## src/rtl/adder_result_fifo.sv

```systemverilog
// Purpose: first-word-fall-through buffer for adder sums, with drop tracking when full.
// Latency: a pushed entry shows on o_valid/o_data right after its write edge; pops advance on the edge.
// Backpressure: the adder cannot stall, so a push into a full FIFO without a pop is dropped and counted.
module adder_result_fifo #(
  parameter int g_data_width = 8,
  parameter int g_depth      = 8
) (
  input  logic                      i_clk,
  input  logic                      i_rst,
  input  logic                      i_valid,
  input  logic [g_data_width:0]     i_data,
  output logic                      o_valid,
  output logic [g_data_width:0]     o_data,
  input  logic                      i_ready,
  output logic [$clog2(g_depth):0]  o_count,
  output logic                      o_full,
  output logic                      o_empty,
  output logic                      o_overflow,
  output logic [15:0]               o_drop_cnt,
  input  logic                      i_clr_err
);

  localparam int c_aw = $clog2(g_depth);
  localparam logic [c_aw:0]   c_depth   = (c_aw+1)'(g_depth);
  localparam logic [c_aw:0]   c_cnt_one = (c_aw+1)'(1);
  localparam logic [c_aw-1:0] c_ptr_one = c_aw'(1);

  logic [g_data_width:0] r_mem [g_depth];
  logic [c_aw-1:0]       r_wr_ptr;
  logic [c_aw-1:0]       r_rd_ptr;
  logic [c_aw:0]         r_count;
  logic                  r_overflow;
  logic [15:0]           r_drop_cnt;

  logic w_full;
  logic w_empty;
  logic w_pop;
  logic w_push;
  logic w_drop;

  // Status flags are all decoded from the occupancy count.
  assign w_full  = (r_count == c_depth);
  assign w_empty = (r_count == '0);
  // A full FIFO still accepts a push when the head leaves in the same cycle.
  assign w_pop   = !w_empty & i_ready;
  assign w_push  = i_valid & (!w_full | w_pop);
  assign w_drop  = i_valid & w_full & !w_pop;

  assign o_valid    = !w_empty;
  assign o_empty    = w_empty;
  assign o_full     = w_full;
  assign o_count    = r_count;
  assign o_overflow = r_overflow;
  assign o_drop_cnt = r_drop_cnt;
  // Head is forced to zero when nothing is stored.
  assign o_data     = w_empty ? '0 : r_mem[r_rd_ptr];

  // Storage array: written on push, deliberately not reset.
  always_ff @(posedge i_clk) begin
    if (w_push) begin
      r_mem[r_wr_ptr] <= i_data;
    end
  end

  // Pointers and occupancy; power-of-two depth lets the pointers wrap naturally.
  always_ff @(posedge i_clk or posedge i_rst) begin
    if (i_rst) begin
      r_wr_ptr <= '0;
      r_rd_ptr <= '0;
      r_count  <= '0;
    end else begin
      if (w_push) r_wr_ptr <= r_wr_ptr + c_ptr_one;
      if (w_pop)  r_rd_ptr <= r_rd_ptr + c_ptr_one;
      case ({w_push, w_pop})
        2'b10:   r_count <= r_count + c_cnt_one;
        2'b01:   r_count <= r_count - c_cnt_one;
        default: r_count <= r_count;
      endcase
    end
  end

  // Loss reporting; a drop in the same cycle as a clear takes priority.
  always_ff @(posedge i_clk or posedge i_rst) begin
    if (i_rst) begin
      r_overflow <= 1'b0;
      r_drop_cnt <= '0;
    end else if (i_clr_err) begin
      r_overflow <= w_drop;
      r_drop_cnt <= w_drop ? 16'd1 : 16'd0;
    end else if (w_drop) begin
      r_overflow <= 1'b1;
      if (r_drop_cnt != 16'hFFFF) r_drop_cnt <= r_drop_cnt + 16'd1;
    end
  end

endmodule

```

## config.mk

```make
export PLATFORM = asap7
export DESIGN_NAME = adder_result_fifo
export DESIGN_NICKNAME = d
export VERILOG_FILES = /design/src/rtl/adder_result_fifo.sv
export SDC_FILE = /design/constraint.sdc
export NUM_CORES = 1
export LEC_CHECK = 0
export ABC_AREA = 1
export BUFFER_PORTS_ARGS = -buffer_cell BUFx2_ASAP7_75t_R
export CORE_ASPECT_RATIO = 2
export CORE_MARGIN = 1
export CORE_UTILIZATION = 45
export CORNER = TC
export CTS_CLUSTER_SIZE = 14
export DETAILED_ROUTE_END_ITERATION = 6
export GPL_TIMING_DRIVEN = 0
export PLACE_DENSITY = 0.64
export SKIP_LAST_GASP = 1
export SYNTH_ARGS = -nofsm -noshare
export SYNTH_HDL_FRONTEND = slang
export SYNTH_SLANG_ARGS = --single-unit
```

## constraint.sdc

```tcl
# times in ps, capacitances in fF
create_clock -name i_clk -period 510 [get_ports i_clk]
set_input_delay 25.5 -clock i_clk [delete_from_list [all_inputs] [get_ports i_clk]]
set_output_delay 25.5 -clock i_clk [all_outputs]
set_load 2 [all_outputs]
```

# Word level (Yosys, flattened, before mapping)
# Memory sizes are Yosys's and may differ from the RTL's.
# Cells that the tools add are included.
classes:
  add_sub_neg: 5
  n_eq_ne: 4
  muxes: 10
  n_bitwise: 5
  n_reduce_logical: 8
ops:
  columns: ["cell", "n"]
  rows:
  - ["16-bit two-way mux", 3]
  - ["16-bit by 1-bit adder with 16-bit output, second input constant", 1]
  - ["16-bit != test, second input constant", 1]
  - ["9-bit two-way mux", 1]
  - ["4-bit one-hot mux with 2 select lines", 1]
  - ["3-bit by 1-bit adder with 3-bit output, second input constant", 2]
  - ["2-bit nonzero test", 3]
  - ["1-bit two-way mux", 5]
  - ["4-bit by 1-bit adder with 4-bit output, second input constant", 1]
  - ["1-bit bitwise AND", 4]
  - ["4-bit equality test, second input constant", 1]
  - ["4-bit zero test", 1]
  - ["4-bit by 1-bit subtractor with 4-bit output, second input constant", 1]
  - ["1-bit zero test", 3]
  - ["2-bit by 1-bit equality test with 1-bit output, second input constant", 1]
  - ["2-bit equality test, second input constant", 1]
  - ["2-bit AND reduction", 1]
  - ["1-bit bitwise OR", 1]
word_totals:
  register_bits: 27
  ram_bits: 72
  input_bits: 14
  out_inout_bits: 33
  memories: 1
mem_list:
  columns: ["name", "depth", "width", "rd", "rd_clocked_by_memory_dff", "wr", "line_no", "text"]
  rows:
  - ["r_mem", 8, 9, 1, 0, 1, "28", "logic [g_data_width:0] r_mem [g_depth];"]

# Depth between registers and ports, before layout
# Gate-level depths: netlist of the first run.
logic_depth:
  word_depth: 7
  depth_mapped: 9
  depth_no_buf: 9

# Worst setup path before layout of the first run
# OpenSTA, ideal clock, no wires.
synth_path:
  path_type: "register to register"
  startpoint: "reg r_count[0] (netlist: o_count[0])"
  endpoint: "reg r_count[2] (netlist: o_count[2])"
  setup_time_ps: 25.8
  t_arrival_ps: 283.5
  t_required_ps: 484.2
  path_slack_ps: 200.8
  stages_incl_launch_ff: 10
  synth_period_minus_slack_ps: 309.2
  path_cell_list: "DFFASRHQNx1 AND3x1 NAND2x1 NAND2x2 NOR2x1 FAx1 AOI21x1 INVx1 AOI21x1 NOR2x1"
synth_via:
  elab_chain_len: 7
  word_cells_on_any_way: 13
  cone_classes: "2 x add/sub; 3 x eq/ne; 1 x mux; 3 x bitwise; 4 x reduce/logical"
synth_rtl:
  columns: ["element", "line_no", "text"]
  rows:
  - ["start, declared", "31", "logic [c_aw:0] r_count;"]
  - ["start signal, assigned", "75", "2'b10: r_count <= r_count + c_cnt_one;"]
  - ["start signal, assigned", "76", "2'b01: r_count <= r_count - c_cnt_one;"]
  - ["start signal, assigned", "77", "default: r_count <= r_count;"]
  - ["4-bit zero test (*)", "43", "assign w_empty = (r_count == '0);"]
  - ["1-bit zero test (*)", null, null]
  - ["via o_valid", "12", "output logic o_valid,"]
  - ["1-bit bitwise AND (*)", "45", "assign w_pop = !w_empty & i_ready;"]
  - ["1-bit bitwise OR", "46", "assign w_push = i_valid & (!w_full | w_pop);"]
  - ["1-bit bitwise AND", "46", null]
  - ["2-bit by 1-bit equality test with 1-bit output / 2-bit equality test (equally long branches)", "74", "case ({w_push, w_pop})"]
  - ["4-bit one-hot mux with 2 select lines / 2-bit nonzero test (equally long branches)", null, null]
# Mark *: on every way through the listed nets, which the timed path passes. The rest lies on a longest branch.
# A chain may end at the register's enable or synchronous reset.

# Worst setup path in the final report of the first run
layout_path:
  startpoint: "reg r_rd_ptr[0]"
  endpoint: "out o_data[1]"
layout_via:
  elab_chain_len: 2
layout_rtl:
  columns: ["element", "line_no", "text"]
  rows:
  - ["start, declared", "30", "logic [c_aw-1:0] r_rd_ptr;"]
  - ["start signal, assigned", "73", "if (w_pop) r_rd_ptr <= r_rd_ptr + c_ptr_one;"]
  - ["memory 8 x 9 bit", null, null]
  - ["9-bit two-way mux", "56", "assign o_data = w_empty ? '0 : r_mem[r_rd_ptr];"]
  - ["end, declared", "13", "output logic [g_data_width:0] o_data,"]
# No other way between the ends.

==> results.py, run 1 <==
metrics = {
    "status": {
        "status": "complete, no violations",
    },
    "detailed_routing": {
        "drt_iter0_drc": 84,
        "post_drt_wl_per_cell_um": 2.22,
        "antenna_left": 0,
        "avgViaCountPerCell": 6.64,
        "vias": 5758,
        "routed_wl_um": 1930,
        "remaining_drc_errors": 0,
        "firstDrtPassIters": 4,
    },
    "synth": {
        "ys_ff_latch": 99,
        "syn_avg_cell_area_um2": 0.125,
        "syn_area_um2": 80.0,
        "synth_most_common_cell": "AO21x1",
        "async_flop_share_pct": 27.3,
        "ys_warn_count": 1,
        "netlist_instances": 640,
        "yosys_most_used_dff": "DFFHQNx1",
        "synth_top_area_share_pct": 26.2,
        "synth_area_leaders": "DFFHQNx1 26%, AO21x1 18%, DFFASRHQNx1 13%",
        "yosysSeqAreaShare_pct": 39.0,
        "yosys-top-cells-count": "168 x AO21x1, 86 x NAND2x1, 72 x DFFHQNx1, 72 x OR3x1, 48 x INVx1",
        "netlist-cell-type-count": 29,
        "synth_area_leader_cell": "DFFHQNx1",
    },
    "timing": {
        "finalCritPeriodShare_pct": 71.8,
        "final.setup.tns_ps": 0,
        "setup_viol": 0,
        "drv_slew": 0,
        "rsz0062_at_grt": "no",
        "hold_viol_final": 0,
        "setup_ws_ps": 144,
        "fmax_ghz": 2.73,
        "hold_slack_ps": 3.86,
        "fin_crit_ps": 366,
        "tightest_slew_ps": 245,
        "fin_skew_ps": 5.05,
        "slew_headroom_pct": 23.5,
    },
    "floorplanning": {
        "die_w_um": 11.4,
        "io_pins": 47,
        "coreArea_um2": 175,
        "num_rows": 69,
        "fp.dieArea_um2": 238,
        "die_h_um": 20.9,
        "start_util_pct": 45.7,
    },
    "clocking": {
        "tritoncts": "built",
        "numCtsBuffers": 9,
        "worstSkewPairLatency_ps": 66,
        "cts_max_level": 3,
        "clockRootBuffer": "BUFx4",
        "path_clk_slew_ps": 28,
        "clk_path_buf_depth": 2,
        "cts_sinks": 99,
    },
    "place": {
        "gp_congestion": 0.558,
        "post-place-cells": 849,
        "portBuffers": 45,
        "pre_cts_slack_ps": 170,
        "post-dp-hpwl_um": 1530,
    },
    "power_and_ir_drop": {
        "finalPower_mw": 1.27,
        "combPwrFrac_pct": 53.2,
        "swShare_pct": 40.0,
        "powerDensity_nw_per_um2": 14000,
        "p_sw_uw": 507,
        "p_int_uw": 760,
        "seq_power_share_pct": 35.9,
        "p_leak_nw": 67.9,
        "ir_worst_vdd_mv": 2.99,
        "clockPowerShare_pct": 10.9,
    },
    "setup_path": {
        "cp_max_fo": 10,
        "arrival_ps": 340,
        "startpoint_type": "flop",
        "end_kind": "primary output",
        "timing.rr.start": "o_drop_cnt[0]$_DFFE_PP0P_",
        "crit_path_start": "r_rd_ptr[0]$_DFFE_PP0P_",
        "required_ps": 485,
        "reg2reg_slack_ps": 169,
        "critPathKind": "flop to primary output",
    },
    "global_routing": {
        "overflow": 0,
        "grt_pass1_wl_um": 2910,
        "grt_pass1_vias": 5524,
        "grt_max_degree": 28,
        "track_usage_pct": 9.88,
    },
    "finish": {
        "finalNonFillerCells": 867,
        "drive_gt1_share_pct": 18.8,
        "area_growth_pct": 13.1,
        "diodes": 0,
        "final_nets": 740,
    },
    "job": {
        "drv_cap": 0,
    },
    "worst_hold_path": {
        "min_from": "i_ready",
        "hold_path.class": "input pin to flop",
    },
}
## final cells by class
cell class,instances,area (µm²)
Timing Repair Buffer,48,3.50
Tap cell,138,4.02
Sequential cell,99,31.2
Tie cell,27,1.18
Multi-Input combinational cell,447,42.8
Clock buffer,14,1.78
Buffer,41,3.56
Fill cell,936,84.5
Clock inverter,1,0.0437
Inverter,52,2.42
## registers in the layout, summed over array words and instances (netlist names)
| name | count |
|---|---|
| o_overflow | 1 |
| r_mem | 72 |
| r_rd_ptr | 3 |
| o_count | 4 |
| o_drop_cnt | 16 |
| r_wr_ptr | 3 |
## per-stage QoR
| stage | instance area, µm² | utilization, % |
|---|---|---|
| finish | 90.5 | 51.7 |
| global route | 90.5 | 51.7 |
| CTS | 90.5 | 51.7 |
| detailed placement | 88.5 | 50.5 |
| global placement | 88.5 | 50.5 |
| floorplan | 81.2 | - |
## cells in the final DEF, fill, tap and decap left out, types with 17 or more instances in the layout
cell / count
OR3x1: 72
AOI21x1: 18
INVx1: 49
DFFASRHQNx1: 27
XOR2x2: 17
BUFx2: 79
OAI21x1: 36
NOR2x1: 22
NAND2x1: 86
DFFHQNx1: 72
AO21x1: 168
TIEHIx1: 27
## critical path: stages (launching register included)
cell,delay (ps)
DFFASRHQNx1,69
INVx1,36
BUFx2,44
AO21x1,27
AO21x1,27
AO21x1,28
AOI21x1,14
BUFx2,27
## path summary, 6_finish.rpt
kind / end / cells past startpoint
worst min-delay path: r_rd_ptr[0]$_DFFE_PP0P_ / 3
max in group asynchronous: o_drop_cnt[1]$_DFFE_PP0P_ / 2
worst max register to register: o_drop_cnt[2]$_DFFE_PP0P_ / 9
worst max-delay path: o_data[1] / 7
worst min register to register: r_mem[6][0]$_DFFE_PP_ / 2
min in group asynchronous: r_wr_ptr[1]$_DFFE_PP0P_ / 2
## layer usage
layer / share of wire (%) / vias up / wire length (µm) / track usage (%)
M5: 2.9 / 0 / 55 / 3.14
M1: - / 2284 / - / -
M2: 31 / 3153 / 590 / 17.4
M3: 61 / 285 / 1170 / 25.1
M4: 5.9 / 36 / 113 / 1.47
M6: 0 / 0 / 0 / 0
M7: 0 / - / 0 / 0
## cell families after synthesis
logic type               share of synthesized area, %
AO/OA/AOI/OAI                                    26.6
AND/OR/NAND/NOR                                  23.2
flip-flops                                       39.0
buffers and inverters                            7.47
XOR/XNOR                                         3.41
adder cells (fa/ha/maj)                         0.255
other                                          0.0547
## power groups by stage
stage / logic, mW / registers (mW) / clock network (mW)
5_1_grt: 0.703 / 0.460 / 0.146
4_1_cts: 0.674 / 0.455 / 0.139
3_3_place_gp: 0.662 / 0.463 / 0
6_report: 0.674 / 0.455 / 0.138
3_5_place_dp: 0.670 / 0.466 / 0
2_1_floorplan: 0.552 / 0.454 / 0
## what timing repair did
action	CTS	global route
resized for setup	0	0
hold buffers	3	0
setup buffers	0	0
hold endpoints to repair	3	0
Note: power is estimated with default switching activity, not from simulation.
==> inputs of run 2 (changes only) <==
==> constraint.sdc (replaced) <==
# times in ps, capacitances in fF
create_clock -name i_clk -period 340 [get_ports i_clk]
set_input_delay 17 -clock i_clk [delete_from_list [all_inputs] [get_ports i_clk]]
set_output_delay 17 -clock i_clk [all_outputs]
set_load 2 [all_outputs]
==> results.py, run 2 (synthesis results as in run 1) <==
metrics = {
    "floorplanning": {
        "start_util_pct": 45.7,
        "die_w_um": 11.4,
        "fp.dieArea_um2": 238,
        "num_rows": 69,
        "io_pins": 47,
        "die_h_um": 20.9,
        "coreArea_um2": 175,
    },
    "setup_path": {
        "required_ps": 323,
        "cp_max_fo": 10,
        "r2r_cells": 9,
        "arrival_ps": 312,
        "path_cells": "INVx2 -> BUFx3 -> AO21x1 -> AO21x1 -> AO21x1 -> AOI21x1 -> BUFx2",
        "cpLargestDelayFamily": "compound AO/OA/AOI/OAI gates",
        "critPathKind": "flop to primary output",
        "cp_common_cell": "AO21x1",
        "reg2reg_slack_ps": 13,
        "startpoint_type": "flop",
        "crit_cells": 7,
        "path_buf_inv": 3,
        "critPathMaxStageDelay_ps": 72,
        "crit_slowest_cell": "DFFASRHQNx1",
        "end_kind": "primary output",
    },
    "timing": {
        "fin_skew_ps": 4.53,
        "rsz0062_at_grt": "yes",
        "setup_viol": 0,
        "tightest_slew_ps": 246,
        "hold_slack_ps": 4.96,
        "final.setup.tns_ps": 0,
        "fmax_ghz": 3.04,
        "finalCritPeriodShare_pct": 96.8,
        "fin_crit_ps": 329,
        "slew_headroom_pct": 23.2,
        "drv_slew": 0,
        "hold_viol_final": 0,
    },
    "detailed_routing": {
        "avgViaCountPerCell": 6.63,
        "routed_wl_um": 1930,
        "remaining_drc_errors": 0,
        "firstDrtPassIters": 4,
        "post_drt_wl_per_cell_um": 2.21,
        "drt_iter0_drc": 69,
        "antenna_left": 0,
        "vias": 5798,
    },
    "finish": {
        "fin_area_um2": 91.6,
        "final_nets": 748,
        "layout_common_cells": "168 x AO21x1, 86 x NAND2x1, 72 x BUFx2, 72 x OR3x1, 72 x DFFHQNx1",
        "largest_reg_flops": 72,
        "drive_gt1_share_pct": 19.9,
        "area_growth_pct": 14.4,
        "top_register": "r_mem",
        "diodes": 0,
        "final_common_cell": "AO21x1",
    },
    "clocking": {
        "tritoncts": "built",
        "worstSkewPairLatency_ps": 66,
        "clk_path_buf_depth": 2,
        "numCtsBuffers": 9,
        "cts_max_level": 3,
        "cts_sinks": 99,
        "clockRootBuffer": "BUFx4",
        "path_clk_slew_ps": 27,
    },
    "power_and_ir_drop": {
        "ir_worst_vdd_mv": 4.48,
        "p_leak_nw": 69.6,
        "powerDensity_nw_per_um2": 21100,
    },
    "place": {
        "gp_congestion": 0.558,
        "portBuffers": 45,
        "post-dp-hpwl_um": 1530,
        "place_area_um2": 88.5,
    },
    "job": {
        "drv_cap": 0,
    },
    "global_routing": {
        "grt_pass1_vias": 5546,
        "grt_pass1_wl_um": 2910,
        "track_usage_pct": 9.90,
        "grt_max_degree": 28,
        "overflow": 0,
    },
    "worst_hold_path": {
        "hold_path.class": "input pin to flop",
        "hold_depth": 4,
    },
    "status": {
        "status": "complete, no violations",
    },
}
-- run 2: area by class of cell --
type                            instances  area, µm²
Tie cell                               27       1.18
Sequential cell                        99       31.2
Buffer                                 41       3.83
Clock buffer                           14       1.78
Tap cell                              138       4.02
Timing Repair Buffer                   56       4.26
Fill cell                             946       83.5
Inverter                               52       2.45
Clock inverter                          1     0.0437
Multi-Input combinational cell        447       42.8
-- run 2: tightest hold or removal path: stages --
cell     delay, ps
BUFx2           13
BUFx2           26
AO21x1          21
OAI21x1          9
-- run 2: repair_timing --
action / 4_1_cts / 5_1_grt
setup endpoints to repair: 13 / 40
hold buffers: 5 / 0
gates cloned: 0 / 0
setup buffers: 1 / 5
pin swaps: 0 / 2
hold endpoints to repair: 5 / 0
gates resized for setup: 6 / 10
-- run 2: through the flow --
| stage | std cells | total power, mW | util (%) | setup WS (ps) |
|---|---|---|---|---|
| 2_1_floorplan | 666 | 1.51 | - | 30.8 |
| 3_3_place_gp | 849 | 1.69 | 50.5 | 2.80 |
| 3_5_place_dp | 849 | 1.70 | 50.5 | -0.445 |
| 4_1_cts | 870 | 1.91 | 51.9 | 0.672 |
| 5_1_grt | 875 | 1.99 | 52.3 | -0.606 |
| 6_report | 875 | 1.93 | 52.3 | 11.0 |
-- run 2: final timing paths --
| path | start | to |
|---|---|---|
| worst max register to register | o_drop_cnt[1]$_DFFE_PP0P_ | o_drop_cnt[5]$_DFFE_PP0P_ |
| max in group asynchronous | i_rst | o_drop_cnt[1]$_DFFE_PP0P_ |
| worst min register to register | r_mem[6][0]$_DFFE_PP_ | r_mem[6][0]$_DFFE_PP_ |
| worst min-delay path | i_clr_err | o_drop_cnt[3]$_DFFE_PP0P_ |
| worst max-delay path | r_rd_ptr[0]$_DFFE_PP0P_ | o_data[2] |
| min in group asynchronous | i_rst | r_wr_ptr[1]$_DFFE_PP0P_ |
-- run 2: per-layer routing --
layer / track usage [%] / wire (µm) / vias up
M2: 17.4 / 602 / 3185
M7: 0 / 0 / -
M1: - / - / 2300
M4: 1.47 / 101 / 41
M6: 0 / 0 / 0
M5: 3.27 / 63 / 2
M3: 25.0 / 1160 / 270
-- run 2: report_power, final --
group,switching (mW),total (mW),internal [mW]
sequential,0.0909,0.682,0.592
clock,0.110,0.207,0.0965
combinational,0.564,1.04,0.476
total,0.765,1.93,1.16
